`src/rtl/clk_div_pkg.sv`:
```
// Shared constants for the clk_div_gen tick generator.
// Reference clock rate and default divisors for the standard channel set:
//   ch 0 = 1 Hz timekeeping, ch 1 = 2 Hz flash, ch 2 = 1 kHz scan,
//   ch 3 = 100 Hz debounce.
package clk_div_pkg;

  localparam int CNT_W_DEF = 27;
  localparam int CLK_HZ    = 100_000_000;

  localparam int DIV_1HZ   = 100_000_000;
  localparam int DIV_2HZ   = 50_000_000;
  localparam int DIV_1KHZ  = 100_000;
  localparam int DIV_100HZ = 1_000_000;

  localparam int CH_1HZ  = 0;
  localparam int CH_2HZ  = 1;
  localparam int CH_SCAN = 2;
  localparam int CH_DB   = 3;

  // Width of a channel index; a single channel still needs one select bit.
  function automatic int ch_idx_w(input int n);
    return (n > 1) ? $clog2(n) : 1;
  endfunction

endpackage

```
`src/rtl/clk_div_gen_if.sv`:
```
// Control/status bundle of clk_div_gen.
//   master: drives ch_en, sync, wr_en, wr_ch, wr_div; reads tick, sq, pend, wr_err
//   slave : the generator side (opposite directions)
interface clk_div_gen_if
  import clk_div_pkg::*;
#(
  parameter int NUM_CH = 4,
  parameter int CNT_W  = CNT_W_DEF
);
  localparam int WCH_W = ch_idx_w(NUM_CH);

  logic [NUM_CH-1:0] ch_en;
  logic              sync;
  logic              wr_en;
  logic [WCH_W-1:0]  wr_ch;
  logic [CNT_W-1:0]  wr_div;
  logic [NUM_CH-1:0] tick;
  logic [NUM_CH-1:0] sq;
  logic [NUM_CH-1:0] pend;
  logic              wr_err;

  modport master (
    output ch_en, sync, wr_en, wr_ch, wr_div,
    input  tick, sq, pend, wr_err
  );

  modport slave (
    input  ch_en, sync, wr_en, wr_ch, wr_div,
    output tick, sq, pend, wr_err
  );

endinterface

```
`src/rtl/clk_div_ch.sv`:
```
// One tick-generator channel: period counter, shadowed divisor with
// boundary commit, registered tick pulse and square wave.
//   clk, rst_n : clock, async active-low reset
//   en_i       : run enable (low holds the counter at 0)
//   sync_i     : restart counter, commit any pending divisor
//   wr_i       : accepted write targeting this channel
//   wr_div_i   : divisor carried by that write
//   tick_o     : one-cycle pulse per period
//   sq_o       : high for floor(div/2) cycles of each period
//   pend_o     : shadow divisor awaiting commit
module clk_div_ch
  import clk_div_pkg::*;
#(
  parameter int               CNT_W   = CNT_W_DEF,
  parameter logic [CNT_W-1:0] DEF_DIV = CNT_W'(1)
) (
  input  logic             clk,
  input  logic             rst_n,
  input  logic             en_i,
  input  logic             sync_i,
  input  logic             wr_i,
  input  logic [CNT_W-1:0] wr_div_i,
  output logic             tick_o,
  output logic             sq_o,
  output logic             pend_o
);

  logic [CNT_W-1:0] cnt_q, cnt_d;
  logic [CNT_W-1:0] act_div_q, act_div_d;
  logic [CNT_W-1:0] shadow_q, shadow_d;
  logic             pend_q, pend_d;
  logic             tick_q, tick_d;
  logic             sq_q, sq_d;
  logic             wrap;

  assign wrap = (cnt_q == act_div_q - CNT_W'(1));

  always_comb begin
    // A write landing in a boundary cycle is folded in before the commit,
    // so it takes effect at that boundary and pend never rises.
    shadow_d  = wr_i ? wr_div_i : shadow_q;
    pend_d    = pend_q | wr_i;
    act_div_d = act_div_q;
    cnt_d     = cnt_q + CNT_W'(1);
    tick_d    = 1'b0;
    if (!en_i || sync_i || wrap) begin
      cnt_d = '0;
      if (pend_d) act_div_d = shadow_d;
      pend_d = 1'b0;
      tick_d = en_i && !sync_i;
    end
    sq_d = en_i && (cnt_d < (act_div_d >> 1));
  end

  always_ff @(posedge clk or negedge rst_n) begin
    if (!rst_n) begin
      cnt_q     <= '0;
      act_div_q <= DEF_DIV;
      shadow_q  <= DEF_DIV;
      pend_q    <= 1'b0;
      tick_q    <= 1'b0;
      sq_q      <= 1'b0;
    end else begin
      cnt_q     <= cnt_d;
      act_div_q <= act_div_d;
      shadow_q  <= shadow_d;
      pend_q    <= pend_d;
      tick_q    <= tick_d;
      sq_q      <= sq_d;
    end
  end

  assign tick_o = tick_q;
  assign sq_o   = sq_q;
  assign pend_o = pend_q;

endmodule

```
`src/rtl/clk_div_gen.sv`:
```
// N-channel tick generator with runtime-programmable, glitch-free divisors.
// Outputs are clock enables for logic on clk; no derived clocks.
//   clk, rst_n : 100 MHz system clock, async active-low reset
//   bus        : clk_div_gen_if slave (ch_en, sync, write port in;
//                tick, sq, pend, wr_err out)
module clk_div_gen
  import clk_div_pkg::*;
#(
  parameter int                      NUM_CH  = 4,
  parameter int                      CNT_W   = CNT_W_DEF,
  parameter logic [NUM_CH*CNT_W-1:0] DEF_DIV = {CNT_W'(DIV_100HZ), CNT_W'(DIV_1KHZ),
                                                CNT_W'(DIV_2HZ),   CNT_W'(DIV_1HZ)}
) (
  input logic          clk,
  input logic          rst_n,
  clk_div_gen_if.slave bus
);

  logic              wr_ok;
  logic              wr_err_q, wr_err_d;
  logic [NUM_CH-1:0] tick_w, sq_w, pend_w;

  // Channel index is range-checked because NUM_CH need not be a power of 2.
  assign wr_ok    = bus.wr_en && (bus.wr_div != '0) && (32'(bus.wr_ch) < NUM_CH);
  assign wr_err_d = bus.wr_en && !wr_ok;

  for (genvar g = 0; g < NUM_CH; g++) begin : g_ch
    clk_div_ch #(
      .CNT_W   (CNT_W),
      .DEF_DIV (DEF_DIV[g*CNT_W +: CNT_W])
    ) u_ch (
      .clk      (clk),
      .rst_n    (rst_n),
      .en_i     (bus.ch_en[g]),
      .sync_i   (bus.sync),
      .wr_i     (wr_ok && (32'(bus.wr_ch) == g)),
      .wr_div_i (bus.wr_div),
      .tick_o   (tick_w[g]),
      .sq_o     (sq_w[g]),
      .pend_o   (pend_w[g])
    );
  end

  always_ff @(posedge clk or negedge rst_n) begin
    if (!rst_n) wr_err_q <= 1'b0;
    else        wr_err_q <= wr_err_d;
  end

  assign bus.tick   = tick_w;
  assign bus.sq     = sq_w;
  assign bus.pend   = pend_w;
  assign bus.wr_err = wr_err_q;

endmodule
```
`src/flat_wrapper.sv`:
```
// flat-port wrapper written by rule: the top's interface ports become plain ports
module clk_div_gen_flat import clk_div_pkg::*;
#(
  parameter int                      NUM_CH  = 4,
  parameter int                      CNT_W   = CNT_W_DEF,
  parameter logic [NUM_CH*CNT_W-1:0] DEF_DIV = {CNT_W'(DIV_100HZ), CNT_W'(DIV_1KHZ),
                                                CNT_W'(DIV_2HZ),   CNT_W'(DIV_1HZ)}
)
  (clk, rst_n, bus_ch_en, bus_sync, bus_wr_en, bus_wr_ch, bus_wr_div, bus_tick, bus_sq, bus_pend, bus_wr_err);
  clk_div_gen_if #(.NUM_CH(NUM_CH), .CNT_W(CNT_W)) bus_i ();
  input logic clk;
  input logic rst_n;
  input wire logic [$bits(bus_i.ch_en)-1:0] bus_ch_en;
  input wire logic [$bits(bus_i.sync)-1:0] bus_sync;
  input wire logic [$bits(bus_i.wr_en)-1:0] bus_wr_en;
  input wire logic [$bits(bus_i.wr_ch)-1:0] bus_wr_ch;
  input wire logic [$bits(bus_i.wr_div)-1:0] bus_wr_div;
  output wire logic [$bits(bus_i.tick)-1:0] bus_tick;
  output wire logic [$bits(bus_i.sq)-1:0] bus_sq;
  output wire logic [$bits(bus_i.pend)-1:0] bus_pend;
  output wire logic [$bits(bus_i.wr_err)-1:0] bus_wr_err;
  assign bus_i.ch_en = bus_ch_en;
  assign bus_i.sync = bus_sync;
  assign bus_i.wr_en = bus_wr_en;
  assign bus_i.wr_ch = bus_wr_ch;
  assign bus_i.wr_div = bus_wr_div;
  assign bus_tick = bus_i.tick;
  assign bus_sq = bus_i.sq;
  assign bus_pend = bus_i.pend;
  assign bus_wr_err = bus_i.wr_err;
  clk_div_gen #(.NUM_CH(NUM_CH), .CNT_W(CNT_W), .DEF_DIV(DEF_DIV)) u_core (.clk(clk), .rst_n(rst_n), .bus(bus_i));
endmodule
```
`config.mk`:
```
export PLATFORM = asap7
export DESIGN_NAME = clk_div_gen_flat
export DESIGN_NICKNAME = d
export VERILOG_FILES = /design/src/rtl/clk_div_pkg.sv /design/src/rtl/clk_div_gen_if.sv /design/src/rtl/clk_div_ch.sv /design/src/rtl/clk_div_gen.sv /design/src/flat_wrapper.sv
export SDC_FILE = /design/constraint.sdc
export NUM_CORES = 1
export LEC_CHECK = 0
export BUFFER_PORTS_ARGS = -buffer_cell BUFx2_ASAP7_75t_R
export CAP_MARGIN = 25
export CORE_MARGIN = 1.2
export CORE_UTILIZATION = 60
export CORNER = BC
export DETAILED_ROUTE_END_ITERATION = 8
export GPL_TIMING_DRIVEN = 0
export PLACE_DENSITY = 0.89
export SETUP_SLACK_MARGIN = 15.0
export SLEW_MARGIN = 20
export SYNTH_ARGS = -nofsm -noshare
export SYNTH_HDL_FRONTEND = slang
export SYNTH_SLANG_ARGS = --single-unit
export TNS_END_PERCENT = 30
```
`constraint.sdc`:
```
# times in ps, capacitances in fF
create_clock -name clk -period 665 [get_ports clk]
set_clock_uncertainty 5 [all_clocks]
set_input_delay 166.25 -clock clk [delete_from_list [all_inputs] [get_ports clk]]
set_output_delay 166.25 -clock clk [all_outputs]
set_load 10 [all_outputs]
```
# After elaboration in Yosys (flattened, before gate mapping)
# Index checks and enable logic that the tools add are counted.
# totals
romBits	0
ram_bits	0
inputBits	37
latch_bits	0
register_bits	337
mem_count	0
elab_cells	110
out_inout_bits	13
# classes
div	0
n_lt_le_gt_ge	4
n_eq_ne	7
bitwise_logic	4
mux	24
shifts	0
add_sub_neg	8
reduce_logical	34
mul	0
# op_table
operator	count
two-way mux 27 bit	16
adder 27 x 1 -> 27 bit (second input constant)	4
equality test 27 bit	4
less-than comparator 27 x 26 -> 1 bit	4
subtractor 27 x 1 -> 27 bit (second input constant)	4
nonzero test 27 bit	1
logical AND 1 bit	14
logical OR 1 bit	8
two-way mux 1 bit	8
AND reduction 2 bit	4
logical NOT 1 bit	6
equality test 2 bit (second input constant)	2
bitwise OR 1 bit	4
equality test 2 x 1 -> 1 bit (second input constant)	1
logical NOT 2 bit	1

# Logic depth before layout (Yosys ltp)
# Gate-level depths: netlist of the first run.
# depth
depth_word	8
mapped_depth	18
depth_no_buf	14

# By module
# From an unflattened synthesis of the first run, not the netlist that was laid out.
# hier_totals
cells_unflattened	2854
hier_area_um2	401.125
# modules_own_cells
mod	seq_area_each_um2	instances	cells_each	area_per_inst_um2
clk_div_ch (u_core.g_ch[1].u_ch ...)	31.843	3	747	104.553
clk_div_ch (u_core.g_ch[0].u_ch)	31.843	1	586	84.272
clk_div_gen	0.379	1	27	3.193

# Least setup slack after synthesis of the first run
# Ideal clock, no wire load.
# synth_timing
path_kind	input -> register
startpoint	input port bus_wr_div[22]
endpoint	register u_core.g_ch[0].u_ch.sq_q
path_stages	13
path_buffers	2
required_ps	654.1
slack_ps	163.3
setup_time_ps	5.9
t_arrival_ps	490.7
path_cell_list	OR4x1 -> NOR2x1 -> AO31x2 -> BUFx2 -> BUFx2 -> AO21x1 -> OA222x2 -> AND3x1 -> XNOR2x2 -> OR4x1 -> OR5x1 -> OA211x2 -> OA211x2
# synth_via
elab_chain_cells	8
elab_cells_between_ends	9
classes_between	order compare (1); mux (3); bitwise (1); reduce/logical (4)
# synth_rtl
element	line	text
from (decl)	flat_wrapper.sv:17	input wire logic [$bits(bus_i.wr_div)-1:0] bus_wr_div;
nonzero test 27 bit	clk_div_gen.sv:24	assign wr_ok = bus.wr_en && (bus.wr_div != '0) && (32'(bus.wr_ch) < NUM_CH);
logical AND 1 bit	clk_div_gen.sv:24	
logical AND 1 bit	clk_div_gen.sv:36	.wr_i (wr_ok && (32'(bus.wr_ch) == g)),
two-way mux 27 bit / bitwise OR 1 bit (equally long branches)	clk_div_ch.sv:41, clk_div_ch.sv:42	
two-way mux 27 bit (*)	clk_div_ch.sv:48	if (pend_d) act_div_d = shadow_d;
two-way mux 27 bit (*)	clk_div_ch.sv:46	if (!en_i || sync_i || wrap) begin
less-than comparator 27 x 26 -> 1 bit (*)	clk_div_ch.sv:52	sq_d = en_i && (cnt_d < (act_div_d >> 1));
logical AND 1 bit (*)	clk_div_ch.sv:52	
via u_core.g_ch[0].u_ch.sq_d	clk_div_ch.sv:33	logic sq_q, sq_d;
to (signal assigned)	clk_div_ch.sv:69	sq_q <= sq_d;
to (decl)	clk_div_ch.sv:33	
# The timed path passes the listed nets; every way through them passes the cells marked *.
# A chain may end at the register's enable or synchronous reset.

# Worst setup path in the final report of the first run
# layout_timing
startpoint	register u_core.g_ch[3].u_ch.act_div_q[3]
endpoint	register u_core.g_ch[3].u_ch.sq_q
# layout_via
elab_chain_cells	6
elab_cells_between_ends	8
classes_between	add/sub (1); order compare (1); eq/ne (1); mux (3); reduce/logical (2)
# layout_rtl
element	line	text
from (decl)	clk_div_ch.sv:29	logic [CNT_W-1:0] act_div_q, act_div_d;
from (signal assigned)	clk_div_ch.sv:65	act_div_q <= act_div_d;
subtractor 27 x 1 -> 27 bit	clk_div_ch.sv:36	assign wrap = (cnt_q == act_div_q - CNT_W'(1));
equality test 27 bit	clk_div_ch.sv:36	
logical OR 1 bit	clk_div_ch.sv:46	
two-way mux 27 bit	clk_div_ch.sv:46	
less-than comparator 27 x 26 -> 1 bit (*)	clk_div_ch.sv:52	
logical AND 1 bit (*)	clk_div_ch.sv:52	
via u_core.g_ch[3].u_ch.sq_d	clk_div_ch.sv:33	
to (signal assigned)	clk_div_ch.sv:69	
to (decl)	clk_div_ch.sv:33	
# Marked as above.

==> impl_metrics.py, run 1 <==
metrics = {
    "layout": {
        "layoutNonFillerInstCount": 3071,
        "finish.utilization": 0.670,
        "fin_area_um2": 383,
        "nets": 2920,
        "drive_gt1_frac": 0.324,
        "layout_common_cells": "DFFASRHQNx1, TIEHIx1, NAND2x1",
        "fillers": 2548,
        "syn2layout_area_growth_pct": 9.29,
        "n_antenna_cell": 0,
    },
    "logic_synthesis": {
        "ys_ff_latch": 337,
        "syn-cell-area_um2": 351,
        "synth_fa_ha_area_frac": 0.0127,
        "synth-simple-area-share": 0.268,
        "synth_xor_area_frac": 0.113,
        "synth.top_cell.area_share": 0.364,
        "syn_area_per_cell_um2": 0.142,
        "synth_comb_area_leader": "simple AND/OR/NAND/NOR gates",
        "synth_area_leaders": "DFFASRHQNx1, XNOR2x2, NAND2x1",
        "synth_compound_area_frac": 0.178,
        "synth_cell_types": 59,
        "ys_warn_count": 1,
        "synthCells": 2474,
        "yosysSeqAreaShare": 0.364,
        "yosysTopAreaCell": "DFFASRHQNx1",
    },
    "floorplanning": {
        "pin_count": 50,
        "die_width_um": 26.6,
        "die-height_um": 26.6,
        "initial_core_util": 0.613,
        "num_rows": 88,
        "core_um2": 572,
        "die-area_um2": 706,
    },
    "run": {
        "cap_violations": 0,
    },
    "placed_design": {
        "dpl-instance-area_um2": 375,
        "port_buffers": 49,
        "dp_cells": 3038,
        "place_congestion": 0.652,
        "dp_hpwl_um": 6120,
    },
    "detailed_routing": {
        "avgRoutedWirePerCell_um": 2.59,
        "wl_m3_um": 4150,
        "vias": 26137,
        "ant_nets": 0,
        "first_pass_iters": 4,
        "first_iter_violations": 604,
        "wl_m2_um": 2440,
        "viasPerCell": 8.51,
        "wl_m4_um": 1130,
        "routed_wl_um": 7940,
        "highest_layer": "M7",
        "drcViolationCount": 0,
    },
    "critical_path": {
        "path_cells": "AND4x1, BUFx3, AND3x1, BUFx2, XNOR2x2, OR3x1, OR5x1, OR5x1, BUFx3, BUFx3, BUFx2, AND3x1, OR3x4, AND5x1, OA211x2, OA31x2, NOR3x2",
        "crit_cells": 17,
        "critical_path_class": "reg -> reg",
        "required_ps": 715,
        "cp.arrival_ps": 549,
        "worst_setup_path_end_kind": "flip-flop",
        "reg2reg_slack_ps": 165,
        "critPathMaxFanout": 10,
        "r2r_cells": 17,
        "worstSetupStartpointType": "flip-flop",
        "cp.buffers_inverters": 5,
        "slowest_stage": "DFFASRHQNx1",
        "crit_top_cell": "BUFx3",
        "cp_top_family": "simple AND/OR/NAND/NOR gates",
        "max_stage_delay_ps": 53,
    },
    "power": {
        "power.density_mw_per_mm2": 5730,
        "leakage_nw": 211,
        "vdd_drop_max_v": 0.00334,
    },
    "clocking": {
        "worstSkewPairLatency_ps": 75,
        "clk_pin_slew_worst_paths_ps": 15,
        "htreeDepth": 1,
        "ctsHoldBuffers": 0,
        "cts_setup_buffers": 0,
        "cts_sinks": 337,
        "cts_tree": "done",
        "cts_resized": 0,
        "cts_made_buffers": 19,
        "clockBufferDepth": 3,
        "root_buffer": "BUFx8",
    },
    "global_routing": {
        "grt-ovfl-total": 0,
        "grt_pass1_wl_um": 12200,
        "grt_max_degree": 98,
        "grt_usage": 0.131,
        "grt_pass1_vias": 23005,
    },
    "sta": {
        "finalCritPeriodShare": 0.752,
        "relSlewSlack": 0.207,
        "hold_violations": 0,
        "slew_viol_final": 0,
        "setup-violations-final": 0,
        "max_clock_freq_ghz": 2.00,
        "rsz0062_at_grt": "no",
        "worst_slew_pin_slew_ps": 254,
        "finalCriticalPeriod_ps": 500,
        "setup_tns_ps": 0,
    },
    "run_status": {
        "status": "complete, no violations",
    },
    "worst_hold_path": {
        "hp-class": "reg -> reg",
        "hold_depth": 3,
    },
}
-- routing by layer --
| layer | track usage | vias to the layer above |
|---|---|---|
| M1 | - | 9153 |
| M2 | 0.306 | 14305 |
| M3 | 0.288 | 2471 |
| M4 | 0.0202 | 202 |
| M5 | 0.0231 | 4 |
| M6 | 0 | 2 |
| M7 | 0 | - |
-- power breakdown --
group	switching, W	total, W	internal [W]
clock	0.000292	0.000565	0.000272
sequential	0.0000993	0.000833	0.000734
combinational	0.000407	0.000799	0.000392
total	0.000799	0.00220	0.00140
-- layout make-up --
cell class	count	area (um^2)	share of cell area
multi-input cells	1761	200	0.523
flip-flops and latches	337	128	0.333
tie cells	337	14.7	0.0385
plain buffers	171	13.6	0.0356
inverters	204	8.94	0.0233
clock buffers	21	6.07	0.0158
well taps	176	5.13	0.0134
repair buffers	52	4.64	0.0121
clock inverters	12	2.04	0.00533
-- cell usage after synthesis, drive strengths merged --
library cell  instances
BUF                 171
OA22                  9
AOI211               12
AO32                 15
OAI22                 6
AO31                 18
OR5                  31
AND2                 90
AO22                  5
OA211                45
OA222                17
AO222                 3
OR3                 107
AND5                 55
AO221                21
NAND2               230
TIEHI                 1
MAJ                  34
OR4                  28
OR2                  53
INV                 204
AOI21                38
XOR2                107
AO211                 9
NAND3                29
AOI22                 7
XNOR2               139
AO33                  3
AO21                123
OA21                120
OA31                  5
OAI21                64
NOR3                 21
AND3                179
OA33                  1
AND4                 78
NOR2                 59
DFFASRHQN           337
-- cells by family after synthesis --
kind of cell,after synthesis
AOI/OAI and AO/OA,521
xor gates and xnor gates,246
adders and majority gates,34
buffers and inverters,375
DFF,337
other,1
and+or+nand+nor,960
-- registers in the layout, indices dropped and copies added, names as in the netlist --
register                    cells
u_core.g_ch.u_ch.act_div_q    108
u_core.g_ch.u_ch.pend_o         4
u_core.g_ch.u_ch.sq_o           4
u_core.g_ch.u_ch.cnt_q        108
u_core.bus.wr_err               1
u_core.g_ch.u_ch.tick_o         4
u_core.g_ch.u_ch.shadow_q     108
-- stage by stage --
stage          hold slack [ps]  setup WS, ps  power (W)
3_5_place_dp              40.4           108    0.00163
4_1_cts                   40.5           174    0.00218
2_1_floorplan             38.6           163    0.00152
6_report                  40.5           165    0.00220
3_3_place_gp              39.6          -173    0.00162
5_1_grt                   41.6           157    0.00225
-- worst reg2reg max path, stage delays in order, from the launching register on --
cell and delay (ps):
DFFASRHQNx1 53, AND4x1 28, BUFx3 19, AND3x1 21, BUFx2 23, XNOR2x2 28
OR3x1 21, OR5x1 37, OR5x1 31, BUFx3 19, BUFx3 24, BUFx2 33
AND3x1 27, OR3x4 33, AND5x1 23, OA211x2 30, OA31x2 21, NOR3x2 10
-- final timing paths --
| kind | startpoint | end |
|---|---|---|
| worst min register to register | u_core.g_ch[3].u_ch.shadow_q[2] | u_core.g_ch[3].u_ch.shadow_q[2] |
| worst max register to register | u_core.g_ch[3].u_ch.act_div_q[3] | u_core.g_ch[3].u_ch.sq_o |
| min in group asynchronous | rst_n | u_core.g_ch[2].u_ch.cnt_q[10] |
| worst max-delay path | u_core.g_ch[3].u_ch.act_div_q[3] | u_core.g_ch[3].u_ch.sq_o |
| worst min-delay path | u_core.g_ch[3].u_ch.shadow_q[2] | u_core.g_ch[3].u_ch.shadow_q[2] |
| max in group asynchronous | rst_n | u_core.g_ch[1].u_ch.act_div_q[21] |
No activity file was read; power rests on OpenSTA's default activity.
==> inputs of run 2 (changes only) <==
- ABC_AREA: not set -> 1
- CORE_UTILIZATION: 60 -> 58
- PLACE_DENSITY: 0.89 -> 0.9
- clock period: 665 -> 410 ps (I/O delays scaled with it)
==> run 2 against run 1 <==
The flow now finishes with violations (negative setup slack). Critical path depth up 4. Synthesized area up 16%. Utilization down 0.68 points. Count of clock-buffer cells in the layout up 7. Register-to-register slack worse by 180 ps. Highest routed layer is now M5. Synthesized cell count up 32%. Final cell count up 31%. Sequential cell count unchanged. First-iteration DRC count down 6.1%. Largest cell class unchanged. Critical path type unchanged. Die area up 18%.
==> impl_metrics.py, run 2 <==
metrics = {
    "clocking": {
        "clk_pin_slew_worst_paths_ps": 20,
        "cts_made_buffers": 20,
        "ctsHoldBuffers": 0,
        "worstSkewPairLatency_ps": 72,
        "clockBufferDepth": 3,
        "cts_tree": "done",
        "root_buffer": "BUFx8",
        "htreeDepth": 1,
        "cts_sinks": 337,
    },
    "logic_synthesis": {
        "ys_ff_latch": 337,
        "yosysTopAreaCell": "DFFASRHQNx1",
        "synthCells": 3261,
        "synth.most_common_cell": "NAND2x1",
        "synth_flop_cell": "DFFASRHQNx1",
        "yosysSeqAreaShare": 0.313,
        "synth_common_cells": "NAND2x1, INVx1, NOR2x1",
        "synth_cell_types": 42,
        "ys_warn_count": 1,
        "synth.top_cell.area_share": 0.313,
        "async_flop_share": 1.00,
        "syn-cell-area_um2": 408,
        "syn_area_per_cell_um2": 0.125,
        "synth_area_leaders": "DFFASRHQNx1, NAND2x1, NOR2x1",
    },
    "sta": {
        "finalCriticalPeriod_ps": 424,
        "max_clock_freq_ghz": 2.36,
        "finalCritPeriodShare": 1.03,
        "slew_viol_final": 0,
        "setup-violations-final": 4,
        "hold_violations": 0,
        "rsz0062_at_grt": "yes",
        "relSlewSlack": 0.316,
        "worst_slack_ps": -13.9,
        "worst_slew_pin_slew_ps": 219,
    },
    "critical_path": {
        "r2r_cells": 21,
        "reg2reg_slack_ps": -14,
        "r2r-start": "u_core.g_ch[3].u_ch.act_div_q[10]",
        "cp.arrival_ps": 475,
        "worst_setup_path_end_kind": "flip-flop",
        "crit_start": "u_core.g_ch[3].u_ch.act_div_q[10]",
        "critPathMaxFanout": 10,
        "worstSetupStartpointType": "flip-flop",
        "required_ps": 461,
        "critical_path_class": "reg -> reg",
        "endpoint": "u_core.g_ch[3].u_ch.sq_o",
        "r2r_end": "u_core.g_ch[3].u_ch.sq_o",
    },
    "floorplanning": {
        "die_width_um": 28.9,
        "core_um2": 693,
        "num_rows": 97,
        "pin_count": 50,
        "initial_core_util": 0.588,
        "die-area_um2": 836,
        "die-height_um": 28.9,
    },
    "detailed_routing": {
        "drcViolationCount": 0,
        "first_iter_violations": 567,
        "ant_nets": 0,
        "vias": 28816,
        "wl_m4_um": 1190,
        "viasPerCell": 7.15,
        "highest_layer": "M5",
        "wl_m3_um": 4660,
        "avgRoutedWirePerCell_um": 2.22,
        "routed_wl_um": 8940,
        "first_pass_iters": 4,
        "wl_m2_um": 2900,
    },
    "power": {
        "vdd_drop_max_v": 0.00476,
        "sw_frac_of_total": 0.426,
        "power.density_mw_per_mm2": 10100,
        "combPwrFrac": 0.506,
        "p_switching_w": 0.00197,
        "p_int_w": 0.00265,
        "seqPwrFrac": 0.281,
        "leakage_nw": 256,
        "pwr-share-clk": 0.213,
    },
    "layout": {
        "multi_input_area_um2": 250,
        "layout_commonest_cell": "INVx1",
        "layout_common_cells": "INVx1, NAND2x1, NOR2x1",
        "fin_area_um2": 459,
        "regArea_um2": 128,
        "fillers": 3278,
        "layoutNonFillerInstCount": 4032,
        "nets": 3813,
        "syn2layout_area_growth_pct": 12.7,
        "finish.utilization": 0.663,
        "n_antenna_cell": 0,
        "drive_gt1_frac": 0.237,
        "largestRegisters": "u_core.g_ch.u_ch.act_div_q x108, u_core.g_ch.u_ch.cnt_q x108, u_core.g_ch.u_ch.shadow_q x108",
    },
    "run": {
        "cap_violations": 0,
    },
    "global_routing": {
        "grt-ovfl-total": 0,
        "grt_usage": 0.127,
        "grt_pass1_wl_um": 13700,
        "grt_pass1_vias": 26292,
        "grt_max_degree": 101,
    },
    "placed_design": {
        "dp_cells": 3893,
        "dp_hpwl_um": 6830,
        "dp_slack_ps": -57.5,
        "place_congestion": 0.608,
        "dpl-instance-area_um2": 437,
        "port_buffers": 49,
    },
    "run_status": {
        "violations": "negative setup slack",
        "status": "finished with violations",
    },
    "worst_hold_path": {
        "hp-class": "in -> async",
    },
}
[run 2: changes by cell type after synthesis, sizes merged, moves of 89 or more]
cell,before,now
NOR2,59,459
OAI21,64,220
OR3,107,8
XOR2,107,196
INV,204,506
AOI21,38,199
AND3,179,74
XNOR2,139,43
NAND2,230,533
[run 2: timing repair]
item / 4_1_cts / 5_1_grt
setup buffers: 72 / 28
cloned: 3 / 1
pin swaps: 29 / 29
gates resized for setup: 64 / 21
endpoints found under the setup margin: 4 / 4
[run 2: layout make-up]
class                      instances  share of cell area
multi-input combinational       2288               0.545
buffer                           131              0.0300
clock inverter                     7             0.00302
sequential                       337               0.278
timing repair buffer             155              0.0319
tie                              337              0.0321
tap                              243              0.0154
clock buffer                      28              0.0158
inverter                         506              0.0490
[run 2: power groups by stage]
stage | Clock [W] | Sequential [W] | Combinational [W]
after floorplan | 0 | 0.00131 | 0.00193
after global placement | 0 | 0.00135 | 0.00210
after detailed placement | 0 | 0.00134 | 0.00214
after CTS | 0.000986 | 0.00129 | 0.00227
after global routing | 0.00102 | 0.00130 | 0.00243
final | 0.000984 | 0.00130 | 0.00234
[run 2: worst min path at each step]
stage | start | endpoint | slack (ps) | depth (start not counted)
final | rst_n | u_core.g_ch[1].u_ch.cnt_q[2] | 26 | 1
after global routing | rst_n | u_core.g_ch[1].u_ch.cnt_q[2] | 22 | 1
after CTS | rst_n | u_core.g_ch[1].u_ch.cnt_q[2] | 26 | 1
after detailed placement | u_core.g_ch[3].u_ch.shadow_q[12] | u_core.g_ch[3].u_ch.shadow_q[12] | 33 | 1
after global placement | u_core.g_ch[3].u_ch.shadow_q[12] | u_core.g_ch[3].u_ch.shadow_q[12] | 33 | 1
after floorplan | u_core.g_ch[3].u_ch.shadow_q[12] | u_core.g_ch[3].u_ch.shadow_q[12] | 32 | 1
[run 2: kinds of logic after synthesis]
family                   Yosys count  synth area share
buffers and inverters            637            0.0829
AO/OA/AOI/OAI                    630             0.171
adder cells (fa/ha/maj)            7           0.00225
flip-flops                       337             0.313
AND/OR/NAND/NOR                 1410             0.337
XOR/XNOR                         239            0.0941
other                              1          0.000107
[run 2: critical path, cell delays in order, from the launching register on]
cell and delay, ps:
DFFASRHQNx1 60, NAND2x1 22, NOR2x2 14, NAND2x2 15, BUFx3 18, NOR3x2 15
NAND3x1 21, XOR2x2 31, BUFx3 14, NAND3x1 8, NOR2x1 10, AOI21x1 22
BUFx4f 29, NAND2x1 12, NAND2x1 13, OAI21x1 12, NOR2x1 13, NAND3x1 16
NOR2x1 11, NAND2x1 14, AOI21x1 12, NOR2x1 10
[run 2: per-stage QoR]
stage          total power, W  hold WS (ps)  setup TNS, ps
2_1_floorplan         0.00324          31.9              0
3_5_place_dp          0.00347          33.2           -203
5_1_grt               0.00475          21.6          -90.9
3_3_place_gp          0.00346          33.0         -68708
6_report              0.00462          25.8          -43.7
4_1_cts               0.00455          25.6          -16.6
[run 2: metal layers]
layer | track usage | vias up
M7 | 0 | -
M6 | 0 | 0
M5 | 0.0196 | 0
M4 | 0.0211 | 127
M3 | 0.275 | 2026
M2 | 0.301 | 15849
M1 | - | 10814
==> inputs of run 3 (changes only) <==
- CORE_UTILIZATION: 58 -> 59
- CTS_BUF_LIST: not set -> BUFx4_ASAP7_75t_R BUFx8_ASAP7_75t_R
- GPL_TIMING_DRIVEN: 0 -> not set
- PLACE_DENSITY: 0.9 -> 0.91
==> run 3 against run 2 <==
The flow still finishes with violations (negative setup slack). Sequential cell count did not move. Global-route usage rose by 0.45 points. Power rose by 4.2%. Die area fell by 1.6%. Highest routed layer unchanged. Final cell count rose by 4.1%. First-iteration DRC count rose by 7.2%. Via count rose by 3.0%. Setup slack got worse by 0.82 ps. Sequential share of layout area fell by 0.65 points. Worst hold slack improved by 3.2 ps. Critical path depth rose by 2. Largest cell class unchanged. Combinational power rose by 3%.
==> impl_metrics.py, run 3 (synthesized netlist as in run 2, its figures left out) <==
metrics = {
    "critical_path": {
        "required_ps": 456,
        "cp.arrival_ps": 471,
        "worstSetupStartpointType": "flip-flop",
        "worst_setup_path_end_kind": "flip-flop",
        "critical_path_class": "reg -> reg",
        "critPathMaxFanout": 18,
    },
    "run": {
        "cap_violations": 0,
    },
    "layout": {
        "nets": 3964,
        "drive_gt1_frac": 0.263,
        "layout_common_cells": "NAND2x1, INVx1, NOR2x1",
        "largestRegisters": "u_core.g_ch.u_ch.act_div_q x108, u_core.g_ch.u_ch.cnt_q x108, u_core.g_ch.u_ch.shadow_q x108",
        "multi_input_area_um2": 248,
        "n_antenna_cell": 0,
        "syn2layout_area_growth_pct": 15.4,
        "layout_commonest_cell": "NAND2x1",
        "fillers": 2860,
        "regArea_um2": 128,
    },
    "power": {
        "p_int_w": 0.00283,
        "vdd_drop_max_v": 0.00326,
        "sw_frac_of_total": 0.412,
        "seqPwrFrac": 0.270,
        "p_total_w": 0.00482,
        "pwr-share-clk": 0.229,
        "power.density_mw_per_mm2": 10200,
        "leakage_nw": 269,
        "combPwrFrac": 0.500,
        "p_switching_w": 0.00198,
    },
    "floorplanning": {
        "die-area_um2": 823,
        "num_rows": 96,
        "die_width_um": 28.7,
        "die-height_um": 28.7,
        "core_um2": 680,
        "pin_count": 50,
        "initial_core_util": 0.599,
    },
    "clocking": {
        "htreeDepth": 2,
        "cts_sinks": 337,
        "cts_tree": "done",
        "root_buffer": "BUFx8",
        "worstSkewPairLatency_ps": 67,
        "ctsHoldBuffers": 0,
        "clockBufferDepth": 3,
        "cts_made_buffers": 41,
        "clk_pin_slew_worst_paths_ps": 13,
    },
    "detailed_routing": {
        "drcViolationCount": 0,
        "routed_wl_um": 9100,
        "first_iter_violations": 608,
        "first_pass_iters": 7,
        "vias": 29681,
        "avgRoutedWirePerCell_um": 2.17,
        "viasPerCell": 7.07,
        "ant_nets": 0,
    },
    "global_routing": {
        "grt_pass1_vias": 27063,
        "grt_pass1_wl_um": 14100,
        "grt_max_degree": 71,
        "grt_usage": 0.131,
        "grt-ovfl-total": 0,
    },
    "worst_hold_path": {
        "hp-class": "in -> async",
    },
    "sta": {
        "setup-violations-final": 4,
        "max_clock_freq_ghz": 2.35,
        "worst_slew_pin_slew_ps": 222,
        "rsz0062_at_grt": "yes",
        "slew_viol_final": 0,
        "finalCriticalPeriod_ps": 425,
        "hold_violations": 0,
        "fin_worst_hold_slack_ps": 29.1,
        "finalCritPeriodShare": 1.04,
        "worst_slack_ps": -14.7,
        "relSlewSlack": 0.305,
    },
    "placed_design": {
        "place_congestion": 0.604,
        "dp_hpwl_um": 7090,
        "port_buffers": 49,
    },
    "run_status": {
        "violations": "negative setup slack",
        "status": "finished with violations",
    },
}
-- run 3: changes by cell type in the layout (fill, tap and decap cells not counted), moves of 11 or more --
cell,before,now
BUFx16f,21,0
NAND2x1,477,489
BUFx3,111,318
BUFx2,119,48
BUFx6f,36,47
BUFx8,7,54
NAND2x2,57,44
-- run 3: metal layers --
metal	GRT usage	up-vias	wire, um
M2	0.305	16077	2870
M4	0.0259	198	1310
M7	0	-	0
M1	-	11134	-
M6	0	0	0
M3	0.281	2272	4650
M5	0.0280	0	267
-- run 3: repair_timing --
action / in CTS / in global routing
endpoints found under the setup margin: 4 / 4
endpoints found under the hold margin: 0 / 0
setup buffers: 1 / 4
resized for setup: 10 / 2
pin swaps: 6 / 3
-- run 3: critical path, cell delays in order (launching register included) --
cell	delay, ps
DFFASRHQNx1	50
NAND2x2	21
NOR2x2	15
BUFx3	20
NAND3x1	16
NOR2x1	20
XOR2x2	25
NAND3x1	18
INVx1	9
NAND2x1	11
NOR2x1	14
AOI21x1	22
BUFx3	19
BUFx6f	19
AND2x2	19
BUFx3	15
AOI21x1	8
NOR2x1	10
NOR2x1	12
NAND2x1	14
NOR2x1	10
NAND2x1	11
AOI21x1	8
NOR2x1	9
-- run 3: path summary, 6_finish.rpt --
path,from,to,slack [ps],depth (start not counted)
worst max-delay path,u_core.g_ch[1].u_ch.act_div_q[1],u_core.g_ch[1].u_ch.sq_o,-15,23
worst max register to register,u_core.g_ch[1].u_ch.act_div_q[1],u_core.g_ch[1].u_ch.sq_o,-15,23
min in group clk,u_core.g_ch[3].u_ch.shadow_q[13],u_core.g_ch[3].u_ch.shadow_q[13],35,1
worst min register to register,u_core.g_ch[3].u_ch.shadow_q[13],u_core.g_ch[3].u_ch.shadow_q[13],35,1
worst min-delay path,rst_n,u_core.g_ch[1].u_ch.cnt_q[7],29,1
max in group asynchronous,rst_n,u_core.g_ch[3].u_ch.act_div_q[17],235,2
-- run 3: metrics by stage --
stage	setup slack [ps]	instances	setup TNS [ps]	utilization	instance area [um^2]
6_report	-14.7	4197	-39.8	0.691	470
5_1_grt	-23.2	4197	-88.3	0.691	470
4_1_cts	-6.02	4193	-8.30	0.691	470
3_5_place_dp	-10.0	4120	-21.5	0.674	458
3_3_place_gp	-4.34	4120	-8.11	0.674	458
2_1_floorplan	11.1	3597	0	-	425
-- run 3: final cells by class --
type | count | area share
clock inverter | 14 | 0.00192
sequential | 337 | 0.272
clock buffer | 58 | 0.0208
inverter | 506 | 0.0479
tie | 337 | 0.0313
multi-input combinational | 2286 | 0.528
tap | 241 | 0.0149
timing repair buffer | 418 | 0.0833
-- run 3: power by group through the flow --
| stage | Combinational (W) | Sequential (W) | Clock [W] |
|---|---|---|---|
| detailed placement | 0.00237 | 0.00132 | 0 |
| global placement | 0.00234 | 0.00131 | 0 |
| floorplan | 0.00193 | 0.00131 | 0 |
| global route | 0.00250 | 0.00131 | 0.00114 |
| finish | 0.00241 | 0.00130 | 0.00110 |
| CTS | 0.00239 | 0.00130 | 0.00110 |
